===== src/rtl/mem_stream_pkg.sv =====
// Shared types and sizing helpers for the port-B streaming reader.
// Optional feature macro: MEM_STREAM_READER_LOOP_EN.
package mem_stream_pkg;

  localparam int DEF_ADDR_W     = 10;
  localparam int DEF_DATA_W     = 16;
  localparam int DEF_FIFO_DEPTH = 4;

  typedef enum logic [1:0] {
    IDLE,
    READ,
    DRAIN,
    DONE
  } state_t;

  // Occupancy counter width: must hold 0..depth inclusive.
  function automatic int cnt_w(input int depth);
    return $clog2(depth) + 1;
  endfunction

endpackage


===== src/rtl/stream_fifo.sv =====
// Synchronous FIFO with show-ahead head output.
// Power-of-2 depth; async active-low reset clears storage.
module stream_fifo
  import mem_stream_pkg::*;
#(
  parameter int DATA_W = DEF_DATA_W,
  parameter int DEPTH  = DEF_FIFO_DEPTH
) (
  input  logic                      clk,
  input  logic                      reset,
  input  logic                      push,
  input  logic [DATA_W-1:0]         push_data,
  input  logic                      pop,
  output logic [DATA_W-1:0]         pop_data,
  output logic                      full,
  output logic                      empty,
  output logic [cnt_w(DEPTH)-1:0]   count
);

  localparam int PTR_W = $clog2(DEPTH);
  localparam int CNT_W = cnt_w(DEPTH);
  localparam logic [CNT_W-1:0] FULL_C = CNT_W'(DEPTH);

  logic [DATA_W-1:0] mem_q [DEPTH];
  logic [DATA_W-1:0] mem_d [DEPTH];
  logic [PTR_W-1:0]  wr_q, wr_d;
  logic [PTR_W-1:0]  rd_q, rd_d;
  logic [CNT_W-1:0]  cnt_q, cnt_d;
  logic              push_ok, pop_ok;

  assign pop_ok  = pop && (cnt_q != '0);
  assign push_ok = push && ((cnt_q != FULL_C) || pop_ok);

  always_comb begin
    mem_d = mem_q;
    wr_d  = wr_q;
    rd_d  = rd_q;
    cnt_d = cnt_q;
    if (push_ok) begin
      mem_d[wr_q] = push_data;
      wr_d        = wr_q + 1'b1;
    end
    if (pop_ok) begin
      rd_d = rd_q + 1'b1;
    end
    if (push_ok && !pop_ok) begin
      cnt_d = cnt_q + 1'b1;
    end else if (pop_ok && !push_ok) begin
      cnt_d = cnt_q - 1'b1;
    end
  end

  always_ff @(posedge clk or negedge reset) begin
    if (!reset) begin
      mem_q <= '{default: '0};
      wr_q  <= '0;
      rd_q  <= '0;
      cnt_q <= '0;
    end else begin
      mem_q <= mem_d;
      wr_q  <= wr_d;
      rd_q  <= rd_d;
      cnt_q <= cnt_d;
    end
  end

  assign pop_data = mem_q[rd_q];
  assign full     = (cnt_q == FULL_C);
  assign empty    = (cnt_q == '0);
  assign count    = cnt_q;

endmodule


===== src/rtl/mem_stream_reader.sv =====
// Streams `length` words from memory port B onto a valid/ready output.
// MEM_STREAM_READER_LOOP_EN adds a `loop` input for repeated passes.
module mem_stream_reader
  import mem_stream_pkg::*;
#(
  parameter int ADDR_W     = DEF_ADDR_W,
  parameter int DATA_W     = DEF_DATA_W,
  parameter int FIFO_DEPTH = DEF_FIFO_DEPTH
) (
  input  logic              clk,
  input  logic              reset,
  input  logic              start,
  input  logic [ADDR_W-1:0] base_addr,
  input  logic [ADDR_W:0]   length,
`ifdef MEM_STREAM_READER_LOOP_EN
  input  logic              loop,
`endif
  output logic [ADDR_W-1:0] addr_b,
  input  logic [DATA_W-1:0] data_b,
  output logic [DATA_W-1:0] out_data,
  output logic              out_valid,
  input  logic              out_ready,
  output logic              busy,
  output logic              done
);

  localparam int CNT_W = cnt_w(FIFO_DEPTH);
  localparam logic [CNT_W:0]   DEPTH_C = (CNT_W+1)'(FIFO_DEPTH);
  localparam logic [CNT_W-1:0] ONE_C   = CNT_W'(1);
  localparam logic [ADDR_W:0]  LEN1_C  = (ADDR_W+1)'(1);

  state_t            state_q, state_d;
  logic [ADDR_W-1:0] addr_q, addr_d;
  logic [ADDR_W:0]   rem_q, rem_d;
  logic              inflight_q, inflight_d;
  logic [CNT_W-1:0]  fifo_count;
  logic [CNT_W:0]    occ;
  logic              fifo_full, fifo_empty;
  logic              accept, issue, last_rd, wrap_rd;
  logic              pop, last_pop, pass_done;

  assign accept = (state_q == IDLE) && start;
  assign pop    = out_valid && out_ready;

  // Reserve a slot for the word still in flight so the FIFO never overflows.
  assign occ     = {1'b0, fifo_count} + {{CNT_W{1'b0}}, inflight_q};
  assign issue   = (state_q == READ) && (rem_q != '0) && !fifo_full
                && (occ < DEPTH_C);
  assign last_rd = issue && (rem_q == LEN1_C);

  assign last_pop = pop && !inflight_q && (fifo_count == ONE_C);

`ifdef MEM_STREAM_READER_LOOP_EN
  logic              loop_q, loop_d;
  logic [ADDR_W-1:0] base_q, base_d;
  logic [ADDR_W:0]   len_q, len_d;
  logic [ADDR_W:0]   pcnt_q, pcnt_d;
  logic              pass_q, pass_d;

  assign wrap_rd   = last_rd && loop_q && loop;
  assign pass_done = pass_q;

  // Accepted-word count within a pass drives the per-pass done pulse.
  always_comb begin
    loop_d = loop_q;
    base_d = base_q;
    len_d  = len_q;
    pcnt_d = pcnt_q;
    pass_d = pop && (pcnt_q == len_q - 1'b1);
    if (accept) begin
      loop_d = loop;
      base_d = base_addr;
      len_d  = length;
      pcnt_d = '0;
    end else if (pop) begin
      pcnt_d = pass_d ? '0 : pcnt_q + 1'b1;
    end
  end

  always_ff @(posedge clk or negedge reset) begin
    if (!reset) begin
      loop_q <= 1'b0;
      base_q <= '0;
      len_q  <= '0;
      pcnt_q <= '0;
      pass_q <= 1'b0;
    end else begin
      loop_q <= loop_d;
      base_q <= base_d;
      len_q  <= len_d;
      pcnt_q <= pcnt_d;
      pass_q <= pass_d;
    end
  end
`else
  assign wrap_rd   = 1'b0;
  assign pass_done = 1'b0;
`endif

  always_ff @(posedge clk or negedge reset) begin
    if (!reset) begin
      state_q    <= IDLE;
      addr_q     <= '0;
      rem_q      <= '0;
      inflight_q <= 1'b0;
    end else begin
      state_q    <= state_d;
      addr_q     <= addr_d;
      rem_q      <= rem_d;
      inflight_q <= inflight_d;
    end
  end

  always_comb begin
    state_d = state_q;
    unique case (state_q)
      IDLE:  if (start) state_d = (length == '0) ? DONE : READ;
      READ:  if (last_rd && !wrap_rd) state_d = DRAIN;
      DRAIN: if (last_pop) state_d = DONE;
      DONE:  state_d = IDLE;
    endcase
  end

  always_comb begin
    addr_d     = addr_q;
    rem_d      = rem_q;
    inflight_d = issue;
    if (accept && (length != '0)) begin
      addr_d = base_addr;
      rem_d  = length;
    end else if (issue) begin
      addr_d = addr_q + 1'b1;
      rem_d  = rem_q - 1'b1;
`ifdef MEM_STREAM_READER_LOOP_EN
      if (wrap_rd) begin
        addr_d = base_q;
        rem_d  = len_q;
      end
`endif
    end
  end

  always_comb begin
    busy = (state_q == READ) || (state_q == DRAIN);
    done = (state_q == DONE) || pass_done;
  end

  assign addr_b    = addr_q;
  assign out_valid = !fifo_empty;

  stream_fifo #(
    .DATA_W (DATA_W),
    .DEPTH  (FIFO_DEPTH)
  ) u_fifo (
    .clk       (clk),
    .reset     (reset),
    .push      (inflight_q),
    .push_data (data_b),
    .pop       (pop),
    .pop_data  (out_data),
    .full      (fifo_full),
    .empty     (fifo_empty),
    .count     (fifo_count)
  );

endmodule


===== config.mk =====
export PLATFORM = asap7
export DESIGN_NAME = mem_stream_reader
export DESIGN_NICKNAME = d
export VERILOG_FILES = /design/src/rtl/mem_stream_pkg.sv /design/src/rtl/stream_fifo.sv /design/src/rtl/mem_stream_reader.sv
export SDC_FILE = /design/constraint.sdc
export NUM_CORES = 1
export LEC_CHECK = 0
export ABC_CLOCK_PERIOD_IN_PS = 290
export BUFFER_PORTS_ARGS = -buffer_cell BUFx2_ASAP7_75t_R
export CORE_MARGIN = 1.5
export CORE_UTILIZATION = 59
export CORNER = BC
export CTS_BUF_LIST = BUFx4_ASAP7_75t_R BUFx8_ASAP7_75t_R BUFx16f_ASAP7_75t_R
export CTS_CLUSTER_SIZE = 25
export DETAILED_ROUTE_END_ITERATION = 16
export MAX_ROUTING_LAYER = M5
export PLACE_DENSITY_LB_ADDON = 0.25
export SETUP_SLACK_MARGIN = 10.0
export SYNTH_ARGS = -nofsm -noshare
export SYNTH_HDL_FRONTEND = slang
export SYNTH_HIERARCHICAL = 1
export SYNTH_MINIMUM_KEEP_SIZE = 0
export SYNTH_SLANG_ARGS = --single-unit

===== constraint.sdc =====
# times in ps, capacitances in fF
create_clock -name clk -period 290 [get_ports clk]
set_input_delay 43.5 -clock clk [delete_from_list [all_inputs] [get_ports clk]]
set_output_delay 43.5 -clock clk [all_outputs]
set_load 1 [all_outputs]

===== asap7_excerpts/config.mk =====
# Excerpt of asap7/config.mk
# A value set with ?= is a default, which the design's own settings replace.
export DONT_USE_CELLS          = *x1p*_ASAP7* *xp*_ASAP7*
export DONT_USE_CELLS          += SDF* ICG*
export IO_PLACER_H             ?= M4
export IO_PLACER_V             ?= M5
export MIN_ROUTING_LAYER       ?= M2
export MIN_CLK_ROUTING_LAYER   ?= M4
export MAX_ROUTING_LAYER       ?= M7

===== asap7_excerpts/tech.lef =====
# Excerpt of asap7/lef/asap7_tech_1x_201209.lef
LAYER M2
  TYPE ROUTING ;
  DIRECTION HORIZONTAL ;
  WIDTH 0.018 ;
  PITCH 0.045 0.036 ;
END M2
LAYER M3
  TYPE ROUTING ;
  DIRECTION VERTICAL ;
  PITCH 0.036 ;
  WIDTH 0.018 ;
END M3
LAYER M4
  TYPE ROUTING ;
  DIRECTION HORIZONTAL ;
  PITCH 0.048 ;
  WIDTH 0.024 ;
END M4
LAYER M5
  TYPE ROUTING ;
  DIRECTION VERTICAL ;
  PITCH 0.048 ;
  WIDTH 0.024 ;
END M5
LAYER M6
  TYPE ROUTING ;
  DIRECTION HORIZONTAL ;
  PITCH 0.064 ;
  WIDTH 0.032 ;
END M6
LAYER M7
  TYPE ROUTING ;
  DIRECTION VERTICAL ;
  PITCH 0.064 ;
  WIDTH 0.032 ;
  TYPE ROUTING ;
  DIRECTION VERTICAL ;
END M7
# Excerpt of asap7/lef/asap7sc7p5t_28_R_1x_220121a.lef
SITE asap7sc7p5t
  CLASS CORE ;
  SIZE 0.054 BY 0.270 ;
END asap7sc7p5t

===== asap7_excerpts/setRC.tcl =====
# Excerpt of asap7/setRC.tcl
# Resistance in kohm and capacitance in fF, per um of wire. Final timing uses extracted values instead.
set_layer_rc -layer M2 -resistance 4.62311E-02 -capacitance 1.84542E-01
set_layer_rc -layer M3 -resistance 3.63251E-02 -capacitance 1.53955E-01
set_layer_rc -layer M4 -resistance 2.03083E-02 -capacitance 1.89434E-01
set_layer_rc -layer M5 -resistance 1.93005E-02 -capacitance 1.71593E-01
set_layer_rc -layer M6 -resistance 1.18619E-02 -capacitance 1.76146E-01
set_layer_rc -layer M7 -resistance 1.25311E-02 -capacitance 1.47030E-01
set_wire_rc -signal -resistance 3.23151E-02 -capacitance 1.73323E-01
set_wire_rc -clock -resistance 5.13971E-02 -capacitance 1.44549E-01

===== asap7_excerpts/cells.lib =====
/* Parts of the Liberty data used for synthesis and timing (excerpt, values as in the source).
   Cells: for some kinds of gate, the type with the most total area after synthesis of run 1. It
   also covers part of the worst setup path after synthesis of run 1. Some of that path's arcs have
   their delay table, in full. Of an arc's conditions, only those that set its delay on the path are
   kept. All files have the units and conditions of the first. Everything else is left out. */
/* asap7/lib/NLDM/asap7sc7p5t_AO_RVT_FF_nldm_211120.lib.gz */
library (asap7sc7p5t_AO_RVT_FF_nldm_211120) {
  delay_model : table_lookup;
  capacitive_load_unit (1,ff);
  leakage_power_unit : "1pW";
  time_unit : "1ps";
  voltage_unit : "1V";
  nom_temperature : 0;
  nom_voltage : 0.77;
  operating_conditions (PVT_0P77V_0C) {
    process : 1;
    temperature : 0;
    voltage : 0.77;
  }
  cell (AO21x1_ASAP7_75t_R) {
    area : 0.08748;
    leakage_power () {
      value : 82.0151;
    }
    pin (Y) {
      direction : output;
      function : "(A1 * A2) + (B)";
    }
    pin (A1) {
      direction : input;
      capacitance : 0.620008;
    }
    pin (A2) {
      direction : input;
      capacitance : 0.634173;
    }
    pin (B) {
      direction : input;
      capacitance : 0.634463;
    }
  }
}
/* asap7/lib/NLDM/asap7sc7p5t_OA_RVT_FF_nldm_211120.lib.gz */
library (asap7sc7p5t_OA_RVT_FF_nldm_211120) {
  lu_table_template (delay_template_7x7_x1) {
    variable_1 : input_net_transition;
    variable_2 : total_output_net_capacitance;
  }
  cell (OA21x2_ASAP7_75t_R) {
    area : 0.10206;
    pin (Y) {
      direction : output;
      function : "(A1 * B) + (A2 * B)";
      timing () {
        related_pin : "B";
        timing_sense : positive_unate;
        timing_type : combinational;
        when : "(A1 * !A2)";
        cell_rise (delay_template_7x7_x1) {
          index_1 ("5, 10, 20, 40, 80, 160, 320");
          index_2 ("1.44, 2.88, 5.76, 11.52, 23.04, 46.08, 92.16");
          values ( \
            "16.2206, 18.7715, 23.1502, 31.1067, 46.4611, 76.8978, 137.659", \
            "17.1387, 19.688, 24.067, 32.0298, 47.3849, 77.8255, 138.587", \
            "18.9316, 21.4773, 25.8598, 33.8223, 49.1643, 79.6105, 140.368", \
            "21.713, 24.3251, 28.7729, 36.8195, 52.1936, 82.6403, 143.418", \
            "25.7161, 28.3808, 32.8934, 40.9589, 56.4464, 86.9932, 147.727", \
            "31.0501, 33.8855, 38.5195, 46.6284, 62.1785, 92.6434, 153.608", \
            "37.5161, 40.666, 45.6937, 54.1401, 69.7116, 100.244, 161.192" \
          );
        }
      }
    }
    pin (A1) {
      direction : input;
      capacitance : 0.618357;
    }
    pin (A2) {
      direction : input;
      capacitance : 0.64849;
    }
    pin (B) {
      direction : input;
      capacitance : 0.636321;
    }
  }
}
/* asap7/lib/NLDM/asap7sc7p5t_SIMPLE_RVT_FF_nldm_211120.lib.gz */
library (asap7sc7p5t_SIMPLE_RVT_FF_nldm_250407) {
  lu_table_template (delay_template_7x7) {
    variable_1 : input_net_transition;
    variable_2 : total_output_net_capacitance;
  }
  cell (AND3x1_ASAP7_75t_R) {
    area : 0.08748;
    cell_leakage_power : 64.4823;
    leakage_power () {
      value : 64.4823;
    }
    pin (Y) {
      direction : output;
      function : "(A * B * C)";
    }
    pin (A) {
      direction : input;
      capacitance : 0.653322;
    }
    pin (B) {
      direction : input;
      capacitance : 0.612447;
    }
    pin (C) {
      direction : input;
      capacitance : 0.645417;
    }
  }
  cell (AND4x1_ASAP7_75t_R) {
    area : 0.10206;
    pin (Y) {
      direction : output;
      function : "(A * B * C * D)";
      timing () {
        related_pin : "D";
        timing_sense : positive_unate;
        timing_type : combinational;
        cell_rise (delay_template_7x7) {
          index_1 ("5, 10, 20, 40, 80, 160, 320");
          index_2 ("0.72, 1.44, 2.88, 5.76, 11.52, 23.04, 46.08");
          values ( \
            "21.5407, 24.4278, 29.2699, 37.665, 53.196, 83.5155, 143.911", \
            "22.1376, 25.022, 29.858, 38.2563, 53.791, 84.1086, 144.489", \
            "23.1777, 26.0617, 30.894, 39.2961, 54.8279, 85.1505, 145.556", \
            "24.6138, 27.5692, 32.4811, 40.9674, 56.5559, 86.8762, 147.269", \
            "26.7493, 29.7651, 34.758, 43.3363, 59.0565, 89.5232, 149.919", \
            "29.9204, 33.1069, 38.3001, 47.0652, 62.9146, 93.4259, 153.977", \
            "34.1975, 37.717, 43.3561, 52.6223, 68.9572, 99.7136, 160.329" \
          );
        }
      }
    }
    pin (A) {
      direction : input;
      capacitance : 0.65759;
    }
    pin (B) {
      direction : input;
      capacitance : 0.613859;
    }
    pin (C) {
      direction : input;
      capacitance : 0.612111;
    }
    pin (D) {
      direction : input;
      capacitance : 0.630056;
    }
  }
}
/* asap7/lib/NLDM/asap7sc7p5t_SEQ_RVT_FF_nldm_220123.lib */
library (asap7sc7p5t_SEQ_RVT_FF_nldm_220123) {
  cell (DFFASRHQNx1_ASAP7_75t_R) {
    area : 0.37908;
    leakage_power () {
      value : 190.671;
    }
    pin (QN) {
      direction : output;
      function : "IQN";
    }
    pin (CLK) {
      direction : input;
      capacitance : 0.503152;
    }
    pin (D) {
      direction : input;
      capacitance : 0.623429;
    }
    pin (RESETN) {
      direction : input;
      capacitance : 0.802909;
    }
    pin (SETN) {
      direction : input;
      capacitance : 1.16446;
    }
    ff (IQN,IQNN) {
      clear : "!SETN";
      clocked_on : "CLK";
      next_state : "!D";
      preset : "!RESETN";
    }
  }
}

# [After elaboration in Yosys (flattened, before gate mapping)]
# Index checks and enable logic that the tools add are counted.
[word_totals] input_bits=41 ff_bits=95 output_inout_bits=29 elab_cells=81
[op_classes] n_mux=17 reduce_logical=30 n_bitwise=2 eq_ne=10 add_sub_neg=7 order_cmp=4
[op_table] cell="64-bit bitwise mux" count=1
[op_table] cell="16-bit two-way mux" count=3
[op_table] cell="16-bit binary-select mux with 2-bit select" count=1
[op_table] cell="16-bit demux with 2-bit select" count=1
[op_table] cell="11-bit two-way mux" count=2
[op_table] cell="11-bit nonzero test" count=2
[op_table] cell="10-bit two-way mux" count=2
[op_table] cell="1-bit logical AND" count=14
[op_table] cell="11-bit by 1-bit equality test with 1-bit output, second input constant" count=1
[op_table] cell="11-bit zero test" count=1
[op_table] cell="11-bit by 1-bit subtractor with 11-bit output, second input constant" count=1
[op_table] cell="10-bit by 1-bit adder with 10-bit output, second input constant" count=1
[op_table] cell="2-bit two-way mux" count=4
[op_table] cell="2-bit case mux with 4 select lines" count=1
[op_table] cell="3-bit greater-or-equal comparator, second input constant" count=2
[op_table] cell="3-bit two-way mux" count=2
[op_table] cell="2-bit != test, second input constant" count=3
[op_table] cell="2-bit NOT with 3-bit output" count=2
[op_table] cell="1-bit zero test" count=5
[op_table] cell="2-bit by 1-bit adder with 2-bit output, second input constant" count=2
[op_table] cell="3-bit by 1-bit adder with 4-bit output" count=1
[op_table] cell="2-bit equality test, second input constant" count=2
[op_table] cell="4-bit by 3-bit < comparator with 1-bit output, second input constant" count=1
[op_table] cell="2-bit nonzero test" count=2
[op_table] cell="12 further kinds" count=13

# [Depth between registers and ports, before layout]
# Gate-level depths: netlist of run 1.
[logic_depth] word_depth=10 ltp_mapped=10 depth_no_buf=7

# [By module]
# The synthesis of run 1 kept the hierarchy.
[by_module_without_submodules] module="stream_fifo" area_each_um2=56.279 cells_each=388 instances=1 seq_area_each_um2=26.915
[by_module_without_submodules] module="mem_stream_reader" area_each_um2=23.722 cells_each=177 instances=1 seq_area_each_um2=9.098

# [Worst setup path after synthesis of run 1]
# No wires, ideal clock.
[synth_timing] path_kind="register to register" from="reg u_fifo.cnt_q[1], in the netlist u_fifo/count[1]" to="reg u_fifo/mem_q[10] (netlist name)" required_ps=275.4 path_buffers=2 period_less_slack_ps=236.7 setup_time_ps=14.6 path_slack_ps=53.3 path_stages_with_launch=10 t_arrival_ps=222.1 path_cell_list="DFFASRHQNx1 AND3x1 INVx1 AND2x2 INVx2 AND4x1 BUFx3 BUFx2 OR3x1 OA21x2"
[synth_between] elab_chain_len=6 elab_cells_between_ends=8 cone_classes="eq/ne (1); reduce/logical (7)"
[synth_lines] element="from (decl)" line="stream_fifo.sv:28" source="logic [CNT_W-1:0] cnt_q, cnt_d;"
[synth_lines] element="from (signal assigned)" line="stream_fifo.sv:63" source="cnt_q <= cnt_d;"
[synth_lines] element="3-bit zero test" line="stream_fifo.sv:69" source="assign empty = (cnt_q == '0);"
[synth_lines] element="net fifo_empty" line="mem_stream_reader.sv:38" source="logic fifo_full, fifo_empty;"
[synth_lines] element="1-bit zero test" line="mem_stream_reader.sv:149" source="assign out_valid = !fifo_empty;"
[synth_lines] element="net out_valid" line="mem_stream_reader.sv:21" source="output logic out_valid,"
[synth_lines] element="1-bit logical AND" line="mem_stream_reader.sv:43" source="assign pop = out_valid && out_ready;"
[synth_lines] element="net pop" line="mem_stream_reader.sv:40" source="logic pop, last_pop, pass_done;"
[synth_lines] element="1-bit logical AND" line="stream_fifo.sv:31" source="assign pop_ok = pop && (cnt_q != '0);"
[synth_lines] element="1-bit logical OR" line="stream_fifo.sv:32" source="assign push_ok = push && ((cnt_q != FULL_C) || pop_ok);"
[synth_lines] element="1-bit logical AND" line="stream_fifo.sv:32"
[synth_lines] element="to (signal assigned)" line="stream_fifo.sv:60" source="mem_q <= mem_d;"
[synth_lines] element="to (decl)" line="stream_fifo.sv:24" source="logic [DATA_W-1:0] mem_q [DEPTH];"
# The timed path passes the listed nets, and every way through them passes these cells.
# A chain may end at the register's enable or synchronous reset.

# [Worst setup path after layout of run 1]
[layout_timing] from="reg u_fifo.cnt_q[1], in the netlist u_fifo/count[1]" to="reg u_fifo/mem_q[62] (netlist name)"
[layout_between] elab_chain_len=6 elab_cells_between_ends=8 cone_classes="eq/ne (1); reduce/logical (7)"
[layout_lines] element="3-bit zero test" line="stream_fifo.sv:69"
[layout_lines] element="net fifo_empty" line="mem_stream_reader.sv:38"
[layout_lines] element="1-bit zero test" line="mem_stream_reader.sv:149"
[layout_lines] element="1-bit logical AND" line="mem_stream_reader.sv:43"
[layout_lines] element="net pop" line="mem_stream_reader.sv:40"
[layout_lines] element="1-bit logical AND" line="stream_fifo.sv:31"
[layout_lines] element="1-bit logical OR" line="stream_fifo.sv:32"
[layout_lines] element="1-bit logical AND" line="stream_fifo.sv:32"
# The timed path passes the listed nets, and every way through them passes these cells.

# [Cells and area after synthesis of run 1, for the excerpt's cell types]
[synth_cells_by_type] lib_cell="DFFASRHQNx1" count=95 total_area_um2=36.013
[synth_cells_by_type] lib_cell="AO21x1" count=65 total_area_um2=5.686
[synth_cells_by_type] lib_cell="AND3x1" count=38 total_area_um2=3.324
[synth_cells_by_type] lib_cell="OA21x2" count=24 total_area_um2=2.449
[synth_cells_by_type] lib_cell="AND4x1" count=7 total_area_um2=0.714
[synth_cells_by_type] lib_cell="other types (38)" count=336 total_area_um2=31.814
[synth_cells_by_type] lib_cell="total" count=565 total_area_um2=80.000

# [Cell delays on the worst setup path before layout of run 1]
# No wires, ideal clock.
[synth_launch] path_kind="register to register" launch_clk_at_ps=0.0
[synth_arcs] lib_cell="DFFASRHQNx1" pins="CLK to QN" edge_in_out="rise to rise" input_slew_ps=0.0 load_fF=5.63 arc_delay_ps=54.0
[synth_arcs] lib_cell="AND3x1" pins="C to Y" edge_in_out="rise to rise" input_slew_ps=43.1 load_fF=2.39 arc_delay_ps=26.6
[synth_arcs] lib_cell="INVx1" pins="A to Y" edge_in_out="rise to fall" input_slew_ps=19.2 load_fF=1.55 arc_delay_ps=10.3
[synth_arcs] lib_cell="AND2x2" pins="A to Y" edge_in_out="fall to fall" input_slew_ps=12.4 load_fF=5.84 arc_delay_ps=23.5
[synth_arcs] lib_cell="INVx2" pins="A to Y" edge_in_out="fall to rise" input_slew_ps=17.7 load_fF=4.90 arc_delay_ps=13.7
[synth_arcs] lib_cell="AND4x1" pins="D to Y" edge_in_out="rise to rise" input_slew_ps=18.2 load_fF=0.69 arc_delay_ps=22.9
[synth_arcs] lib_cell="BUFx3" pins="A to Y" edge_in_out="rise to rise" input_slew_ps=10.8 load_fF=6.83 arc_delay_ps=18.9
[synth_arcs] lib_cell="BUFx2" pins="A to Y" edge_in_out="rise to rise" input_slew_ps=16.8 load_fF=6.06 arc_delay_ps=23.0
[synth_arcs] lib_cell="OR3x1" pins="B to Y" edge_in_out="rise to rise" input_slew_ps=21.0 load_fF=0.64 arc_delay_ps=14.0
[synth_arcs] lib_cell="OA21x2" pins="B to Y" edge_in_out="rise to rise" input_slew_ps=6.8 load_fF=0.62 arc_delay_ps=15.1
[synth_path_end] t_arrival_ps=222.1 required_ps=275.4 path_slack_ps=53.3

==> reports/results.md, run 1 <==
* status: completed
* number of warnings reported in the yosys synthesis log: 33
* fin area: 90.54 µm²
* Levels on crit path: 7
* Peak VDD IR: 3244 µV
* wire length on M2: 552 µm
* top-count cell post-synth: DFFASRHQNx1_ASAP7_75t_R
* final instance count without filler cells: 803
* Post-route DRC: 0
* Horiz. Die Dim: 14.64 µm
* largest net degree at the start of global routing: 67
* reg2reg start: u_fifo/count[1]
* crit path from: u_fifo/count[1]
* post-layout utilization of the core: 68.77%
* CTS Root Buffer Type: BUFx4_ASAP7_75t_R
* post-synthesis instance area: 80.00 µm²
* slack of the critical path: 22.33 ps
* M4 routing resource usage after global routing: 2.075%
* cell accounting for the most synthesized area: DFFASRHQNx1_ASAP7_75t_R
* global-route wire length before repair: 2576 µm
* number of maximum-capacitance constraint violations: 0
* number of I/O pins: 70
* TritonCTS buffer count: 9
* Clock Skew: 3.018 ps
* M3 Track Usage GR: 18.85%
* critical path, cell by cell: AND3x1 -> INVx1 -> AND2x2 -> OR4x2 -> BUFx6f -> AND3x1 -> AO21x2
* post-synthesis async set-or-reset flop share: 100.0%
* final total negative setup slack: 0 ps
* global-route M2 utilization: 20.45%
* shortest clock period the worst path allows after layout: 267.7 ps
* TritonCTS clock tree: built
* DR WL M3: 803 µm
* detailed-placement wirelength estimate: 1114 µm
* reg-to-reg critical path endpoint: u_fifo/mem_q[62]
* GRT Resource Usage Total: 11.98%
* grt peak-use layer: M2
* fin nets: 755
* crit path launch type: flip-flop
* WL M4: 172 µm
* Synth area leaders: DFFASRHQNx1_ASAP7_75t_R, AO21x1_ASAP7_75t_R, AOI21x1_ASAP7_75t_R
* clock edge transition at the registers on the reported setup and hold paths: 21 ps
* total count of hold-check failures in the final report: 0
* latest clock arrival within the worst-skew pair: 49 ps
* number of placement rows: 42
* number of antenna repair diodes: 0
* total placed instance area: 88.95 µm²
* worst-case headroom to the max-slew limit: 64.17%
* number of max-slew violations in the final report: 0
* Worst-Margin Slew: 114.7 ps
* most frequently used flop master after synthesis: DFFASRHQNx1_ASAP7_75t_R
* average vias per placed instance: 7.262
* buffering stage count on the worst path with inverters included: 2
* area of the die: 214.4 µm²
* final cycle utilization of the critical path: 92.30%
* overall power after layout: 0.6753 mW
* WL final: 1602 µm
* WHS: 6.479 ps
* TritonCTS sink count: 95
* Setup Viol. Count Final: 0
* worst slack, placed: 36.25 ps
* Final Wtd Congestion: 0.6023
* via count of the routed design: 5831
* Iteration-0 DRC Markers: 206
* relative area change from synthesis to final layout: 13.18%
* # placed instances: 786
* Worst Path Required: 335 ps
* kind of critical path: reg2reg
* register bit total from synthesis: 95
* post-route ant nets: 0
* total congestion overflow: 0
* critical path's top delay family: simple AND/OR/NAND/NOR gates
* post-cts sizing count: 0
* delay contributed by the slowest stage of the critical path: 62 ps
* postcts setup bufs: 0
* sort of element at the end of the critical path: flip-flop
* startpoint of the lowest-slack hold path: base_addr[3]
* CTS H-Tree Depth: 3
* achievable clock frequency: 3736 MHz
* iteration count of the initial detailed-routing pass: 6
* fraction of synthesized cell area taken by the top area cell type: 45.02%
* worst-case clock buffer depth: 2
* number of standard cells after synthesis: 565
* P per Cell Area: 7458 mW/mm²
* leakage component of the power: 53.52 nW
* number of buffers added to fix hold violations after cts: 1
* proportion of synthesized chip area in sequential cells: 45.02%
* vertical die dimension: 14.64 µm
* Most common cell on crit path: AND3x1_ASAP7_75t_R
* Yosys cell types: 43
* crit path max-delay cell type: DFFASRHQNx1_ASAP7_75t_R
* number of global-route vias before repair: 5463
* RSZ-0062 raised after global routing: no
* length in cells of the worst reg-to-reg path: 7
* wire per inst: 1.995 µm
* critical path peak fanout: 40
* Hold/Removal Path Class: in2reg
* Syn Area/Cell: 0.1416 µm²
* initial core utilization: 60.76%
* most frequent cells after synthesis: DFFASRHQNx1_ASAP7_75t_R, AO21x1_ASAP7_75t_R, INVx1_ASAP7_75t_R, AND3x1_ASAP7_75t_R, AOI21x1_ASAP7_75t_R
* floorplan core area: 131.7 µm²
* endpoint of the worst setup timing path: u_fifo/mem_q[62]
* signal arrival time at the worst endpoint: 313 ps
* worst reg2reg setup slack: 22 ps
* input/output buffers: 69
* share of cells above drive strength 1: 30.32%
sequential cells by signal, summed over array words and instances, names as in the netlist:
name,flops
rem_q,11
addr_b,10
state_q,2
u_fifo/mem_q,64
u_fifo/count,3
u_fifo/rd_q,2
inflight_q,1
u_fifo/wr_q,2
routing by layer:
metal | up-vias | part of all wire [%]
M1 | 2152 | -
M2 | 3180 | 34
M3 | 427 | 50
M4 | 72 | 11
M5 | 0 | 4.6
M6 | 0 | 0
M7 | - | 0
placed cells by master (no fill, tap or decap), types with 9 or more instances in the layout:
master / n
XNOR2x2_ASAP7_75t_R: 10
BUFx2_ASAP7_75t_R: 70
AO21x1_ASAP7_75t_R: 65
NOR2x1_ASAP7_75t_R: 25
AO21x2_ASAP7_75t_R: 30
DFFASRHQNx1_ASAP7_75t_R: 95
OR3x1_ASAP7_75t_R: 27
AND3x1_ASAP7_75t_R: 38
OA211x2_ASAP7_75t_R: 24
OA21x2_ASAP7_75t_R: 24
NAND2x1_ASAP7_75t_R: 20
AOI21x1_ASAP7_75t_R: 32
BUFx3_ASAP7_75t_R: 12
TIEHIx1_ASAP7_75t_R: 95
INVx1_ASAP7_75t_R: 64
BUFx4_ASAP7_75t_R: 9
cells by family after synthesis:
kind of cell | share of synthesized area (%)
flops | 45.02
other cells | 0.1093
compound gates | 25.70
xor+xnor | 2.424
buf+inv | 8.948
simple gates | 17.81
power breakdown:
| group | switching (mW) | total [mW] | internal [mW] |
|---|---|---|---|
| combinational | 0.0342 | 0.0499 | 0.0156 |
| sequential | 0.00131 | 0.355 | 0.354 |
| clock | 0.171 | 0.270 | 0.0997 |
worst reg2reg max path: cells and delay by family (launching register included):
| kind | cells | stage delay, ps |
|---|---|---|
| AOI/OAI and AO/OA | 1 | 18 |
| buffers and inverters | 2 | 41 |
| DFF | 1 | 62 |
| and+or+nand+nor | 4 | 143 |
worst min path at each step:
| stage | to | cells after the start | slack, ps |
|---|---|---|---|
| final | addr_b[3] | 2 | 6 |
| after global routing | addr_b[5] | 2 | 3 |
| after global placement | u_fifo/wr_q[1] | 1 | 45 |
| after detailed placement | u_fifo/wr_q[1] | 1 | 47 |
| after CTS | addr_b[8] | 2 | 5 |
| after floorplan | addr_b[0] | 0 | 27 |
cell type report:
class | count | area (µm²)
multi-input combinational | 359 | 36.76
clock inverter | 6 | 0.4228
inverter | 70 | 3.208
sequential | 95 | 36.01
tie | 95 | 4.155
fill | 725 | 41.12
clock buffer | 10 | 1.094
timing repair buffer | 84 | 6.444
tap | 84 | 2.449
Power figures use the tool's default switching activity.
==> run 2: changes to the inputs <==
Settings changed: BUFFER_PORTS_ARGS -buffer_cell BUFx2_ASAP7_75t_R to -buffer_cell BUFx4_ASAP7_75t_R.
==> reports/results.md, run 2 (synthesized netlist as in run 1, its figures left out) <==
* number of antenna repair diodes: 0, unchanged
* post-route ant nets: 0, unchanged
* achievable clock frequency: 3829 MHz, +2.5%
* TritonCTS clock tree: built
* overall power after layout: 0.6823 mW, +1.0%
* wire per inst: 1.989 µm, -0.31%
* WL M4: 145 µm, -16%
* part of the total power dissipated in combinational logic: 8.2%, +0.8 points
* input/output buffers: 69, unchanged
* via count of the routed design: 5767, -1.1%
* length in cells of the worst reg-to-reg path: 8, +1
* DR WL M3: 831 µm, +3.5%
* number of max-slew violations in the final report: 0, unchanged
* sort of element at the end of the critical path: primary output
* sequential power share: 52.2%, -0.4 points
* number of global-route vias before repair: 5280, -3.3%
* worst-case headroom to the max-slew limit: 30.34%, -34 points
* WL final: 1589 µm, -0.81%
* TritonCTS sink count: 95, unchanged
* combined area of the multi-input logic cells: 36.76 µm², unchanged
* relative area change from synthesis to final layout: 15.44%
* largest net degree at the start of global routing: 96, +43%
* postcts setup bufs: 0, unchanged
* share of power burned in the clock network: 39.5%, -0.5 points
* Horiz. Die Dim: 14.64 µm, unchanged
* Setup Viol. Count Final: 0, unchanged
* average vias per placed instance: 7.218, -0.60%
* Biggest register: u_fifo/mem_q
* detailed-placement wirelength estimate: 1101 µm, -1.2%
* latest clock arrival within the worst-skew pair: 48 ps, about the same
* CTS H-Tree Depth: 3, unchanged
* crit path launch type: flip-flop
* vertical die dimension: 14.64 µm, unchanged
* RSZ-0062 raised after global routing: no
* Peak VDD IR: 3482 µV, +7.3%
* number of buffers added to fix hold violations after cts: 0, -1
* global-route wire length before repair: 2562 µm, -0.54%
* switching power: 0.1894 mW, -8.1%
* WHS: 12.77 ps, +6.290 ps
* status: completed
* fin nets: 753, -0.26%
* shortest clock period the worst path allows after layout: 261.2 ps, -6.476 ps
* highest-count cells in the layout ignoring fill and taps: DFFASRHQNx1_ASAP7_75t_R, TIEHIx1_ASAP7_75t_R, BUFx4_ASAP7_75t_R
* leakage component of the power: 56.88 nW, +6.3%
* final instance count without filler cells: 799, -0.50%
* critical path peak fanout: 66, +65%
* Clock Skew: 2.913 ps, -0.1046 ps
* initial core utilization: 60.76%, unchanged
* # placed instances: 785, -0.13%
* total count of hold-check failures in the final report: 0, unchanged
* number of maximum-capacitance constraint violations: 0, unchanged
* floorplan core area: 131.7 µm², unchanged
* Hold/Removal Path Class: in2reg
* total congestion overflow: 0, unchanged
* post-cts sizing count: 0, unchanged
* switch share: 27.76%, -2.8 points
* signal arrival time at the worst endpoint: 218 ps, -95 ps
* number of fillers in the final layout: 723, -0.28%
* internal power of the cells: 0.4928 mW, +5.1%
* Worst Path Required: 247 ps, -89 ps
* area of the die: 214.4 µm², unchanged
* cell depth of the worst hold path: 2, unchanged
* Post-route DRC: 0, unchanged
* GRT Resource Usage Total: 11.94%, -0.039 points
* clock edge transition at the registers on the reported setup and hold paths: 19 ps, -2 ps
* number of placement rows: 42, unchanged
* flip-flop and latch area: 36.01 µm², unchanged
* iteration count of the initial detailed-routing pass: 4, -2
* Worst-Margin Slew: 222.9 ps, +108.2 ps
* P per Cell Area: 7388 mW/mm², -0.94%
* total placed instance area: 90.88 µm², +2.2%
* max reg flops: 64, unchanged
* CTS Root Buffer Type: BUFx4_ASAP7_75t_R
* wire length on M2: 557 µm, +0.91%
* final total negative setup slack: 0 ps, unchanged
* number of I/O pins: 70, unchanged
* post-layout utilization of the core: 70.14%, +1.4 points
* Final Wtd Congestion: 0.5741, -4.7%
* fin area: 92.35 µm², +2.0%
* kind of critical path: reg2out
* share of cells above drive strength 1: 29.93%, -0.39 points
* TritonCTS buffer count: 9, unchanged
* worst slack, placed: 42.10 ps, +5.847 ps
* final cycle utilization of the critical path: 90.07%, -2.2 points
* worst-case clock buffer depth: 2, unchanged
* Iteration-0 DRC Markers: 185, -10%
* slack of the critical path: 28.81 ps, +6.476 ps
==> run 2: cell count changes in the layout (fill, tap and decap cells not counted), sizes merged <==
cell  delta
INV      -5
BUF      +1
==> run 2: final timing paths <==
path,startpoint,to,slack (ps)
worst min-delay path,base_addr[3],addr_b[3],13
worst max-delay path,u_fifo/rd_q[0],out_data[8],29
min in group asynchronous,reset,u_fifo/mem_q[48],14
worst min register to register,u_fifo/wr_q[1],u_fifo/wr_q[1],45
worst max register to register,u_fifo/count[1],u_fifo/mem_q[0],34
max in group asynchronous,reset,addr_b[9],214
==> run 2: layer usage <==
metal	part of all wire, %	up-vias	track usage, %
M4	9.1	48	1.853
M5	3.5	0	2.883
M6	0	0	-
M1	-	2146	-
M3	52	363	19.44
M7	0	-	-
M2	35	3210	20.42
==> run 2: power by group through the flow <==
stage / logic [mW] / clock network [mW] / registers, mW
3_5_place_dp: 0.0553 / 0 / 0.367
6_report: 0.0563 / 0.270 / 0.356
3_3_place_gp: 0.0551 / 0 / 0.367
5_1_grt: 0.0592 / 0.285 / 0.356
4_1_cts: 0.0554 / 0.271 / 0.356
2_1_floorplan: 0.0202 / 0 / 0.366
==> run 2: critical path, stage by stage, from the launching register on <==
cell and delay, ps:
DFFASRHQNx1_ASAP7_75t_R 44, BUFx6f_ASAP7_75t_R 35, NAND2x1_ASAP7_75t_R 9, OA211x2_ASAP7_75t_R 28, AO21x1_ASAP7_75t_R 17, BUFx4_ASAP7_75t_R 19
==> run 2: area by class of cell <==
class | count | share of cell area (%)
repair buffers | 82 | 8.983
clock buffers | 13 | 1.516
clock inverters | 1 | 0.07894
multi-input cells | 359 | 39.80
flip-flops and latches | 95 | 39.00
well taps | 84 | 2.652
inverters | 70 | 3.473
tie cells | 95 | 4.500
==> run 3: changes to the inputs <==
==> constraint.sdc (replaced) <==
# times in ps, capacitances in fF
create_clock -name clk -period 290 [get_ports clk]
set_input_delay 0 -clock clk [delete_from_list [all_inputs] [get_ports clk]]
set_output_delay 0 -clock clk [all_outputs]
set_load 1 [all_outputs]
==> reports/results.md, run 3 (synthesized netlist as in run 1, its figures left out) <==
* TritonCTS buffer count: 9, unchanged
* critical path peak fanout: 36, -45%
* Worst-Margin Slew: 233.3 ps, +10.41 ps
* fin area: 101.7 µm², +10%
* number of placement rows: 42, unchanged
* Final Wtd Congestion: 0.5721, -0.35%
* Worst Path Required: 326 ps, +79 ps
* highest-count cells in the layout ignoring fill and taps: BUFx2_ASAP7_75t_R, DFFASRHQNx1_ASAP7_75t_R, TIEHIx1_ASAP7_75t_R
* GRT Resource Usage Total: 13.16%, +1.2 points
* overall power after layout: 0.7074 mW, +3.7%
* number of max-slew violations in the final report: 0, unchanged
* leakage component of the power: 63.75 nW, +12%
* Horiz. Die Dim: 14.64 µm, unchanged
* postcts setup bufs: 0, unchanged
* TritonCTS sink count: 95, unchanged
* slack of the critical path: 12.19 ps, -16.62 ps
* latest clock arrival within the worst-skew pair: 49 ps, about the same
* P per Cell Area: 6958 mW/mm², -5.8%
* status: completed
* kind of critical path: reg2reg
* reg2reg start: u_fifo/count[1]
* Post-route DRC: 0, unchanged
* delay contributed by the slowest stage of the critical path: 62 ps, +18 ps
* max reg flops: 64, unchanged
* CTS H-Tree Depth: 3, unchanged
* total count of hold-check failures in the final report: 0, unchanged
* share of cells above drive strength 1: 40.64%, +11 points
* iteration count of the initial detailed-routing pass: 4, unchanged
* Biggest register: u_fifo/mem_q
* crit path launch type: flip-flop
* crit path max-delay cell type: DFFASRHQNx1_ASAP7_75t_R
* via count of the routed design: 6427, +11%
* most common library cell in the layout ignoring fill and taps: BUFx2_ASAP7_75t_R
* global-route wire length before repair: 2856 µm, +11%
* reg-to-reg critical path endpoint: u_fifo/mem_q[24]
* WL M4: 196 µm, +35%
* worst reg2reg setup slack: 12 ps, -22 ps
* critical path, cell by cell: AND3x1 -> INVx1 -> AND2x2 -> OR4x2 -> BUFx6f -> AOI21x1 -> AO21x1 -> BUFx2
* input/output buffers: 69, unchanged
* average vias per placed instance: 6.926, -4.0%
* DR WL M3: 904 µm, +8.8%
* RSZ-0062 raised after global routing: no
* number of global-route vias before repair: 6071, +15%
* wire length on M2: 568 µm, +2.0%
* critical path's top delay family: simple AND/OR/NAND/NOR gates
* worst-case headroom to the max-slew limit: 27.09%, -3.3 points
* number of antenna repair diodes: 0, unchanged
* signal arrival time at the worst endpoint: 313 ps, +96 ps
* largest net degree at the start of global routing: 87, -9.4%
* post-route ant nets: 0, unchanged
* number of maximum-capacitance constraint violations: 0, unchanged
* Iteration-0 DRC Markers: 176, -4.9%
* fin nets: 881, +17%
* shortest clock period the worst path allows after layout: 277.8 ps, +16.62 ps
* worst slack, placed: 40.45 ps, -1.654 ps
* TritonCTS clock tree: built
* final cycle utilization of the critical path: 95.80%, +5.7 points
* detailed-placement wirelength estimate: 1109 µm, +0.73%
* worst-case clock buffer depth: 2, unchanged
* final total negative setup slack: 0 ps, unchanged
* achievable clock frequency: 3600 MHz, -6.0%
* area of the die: 214.4 µm², unchanged
* length in cells of the worst reg-to-reg path: 8, unchanged
* Setup Viol. Count Final: 0, unchanged
* clock edge transition at the registers on the reported setup and hold paths: 20 ps, about the same
* total placed instance area: 90.88 µm², unchanged
* sort of element at the end of the critical path: flip-flop
* initial core utilization: 60.76%, unchanged
* vertical die dimension: 14.64 µm, unchanged
* WL final: 1734 µm, +9.1%
* relative area change from synthesis to final layout: 27.08%
* Peak VDD IR: 3054 µV, -12%
* Clock Skew: 3.323 ps, +0.4094 ps
* number of I/O pins: 70, unchanged
* Hold/Removal Path Class: in2async
* wire per inst: 1.869 µm, -6.0%
* floorplan core area: 131.7 µm², unchanged
* buffering stage count on the worst path with inverters included: 3, +1
* total congestion overflow: 0, unchanged
* CTS Root Buffer Type: BUFx4_ASAP7_75t_R
run 3: changes by cell type in the layout (fill, tap and decap cells not counted), sizes merged:
| cell | previous run | this run |
|---|---|---|
| INV | 71 | 74 |
| BUF | 95 | 221 |
run 3: metal layers:
metal	vias to the layer above	GRT usage, %	part of all wire (%)
M1	2403	-	-
M2	3493	21.60	33
M3	473	22.07	52
M4	58	2.075	11
M5	0	3.248	3.7
M6	0	-	0
M7	-	-	0
run 3: worst register-to-register path: cells and delay by family (launching register included):
family                 cells  stage delay (ps)
AOI/OAI and AO/OA          2               55
buffers and inverters      3               50
and+or+nand+nor            3               99
DFF                        1               62
run 3: power by group:
part / internal (mW) / switching, mW
sequential: 0.355 / 0.00125
combinational: 0.0438 / 0.0416
clock: 0.104 / 0.162
total: 0.502 / 0.205
run 3: how the worst max path moves through the flow:
stage / to / slack, ps / start / cells past startpoint
2_1_floorplan: u_fifo/mem_q[10] / 53 / u_fifo/count[1] / 9
3_3_place_gp: addr_b[6] / 46 / u_fifo/count[2] / 7
3_5_place_dp: u_fifo/mem_q[0] / 40 / u_fifo/count[1] / 8
4_1_cts: u_fifo/mem_q[46] / 31 / u_fifo/count[1] / 8
5_1_grt: u_fifo/mem_q[46] / 10 / u_fifo/count[1] / 8
6_report: u_fifo/mem_q[24] / 12 / u_fifo/count[1] / 8
run 3: final cells by class:
| cell class | count | area [µm²] |
|---|---|---|
| inverters | 70 | 3.208 |
| multi-input cells | 359 | 36.76 |
| flip-flops and latches | 95 | 36.01 |
| repair buffers | 210 | 17.63 |
| tie cells | 95 | 4.155 |
| well taps | 84 | 2.449 |
| fillers | 618 | 29.99 |
| clock inverters | 4 | 0.2624 |
| clock buffers | 11 | 1.196 |
run 3: stage by stage:
stage                     hold slack (ps)  util (%)  instances
after floorplan                    -16.90         -        658
after global placement              21.81     69.03        785
after detailed placement            22.13     69.03        785
after CTS                           2.642     77.16        927
after global routing                2.080     77.22        928
final                               1.360     77.22        928
run 3: what timing repair did:
item | 4_1_cts | 5_1_grt
resized for setup | 0 | 0
hold buffers | 127 | 1
endpoints found under the hold margin | 182 | 2
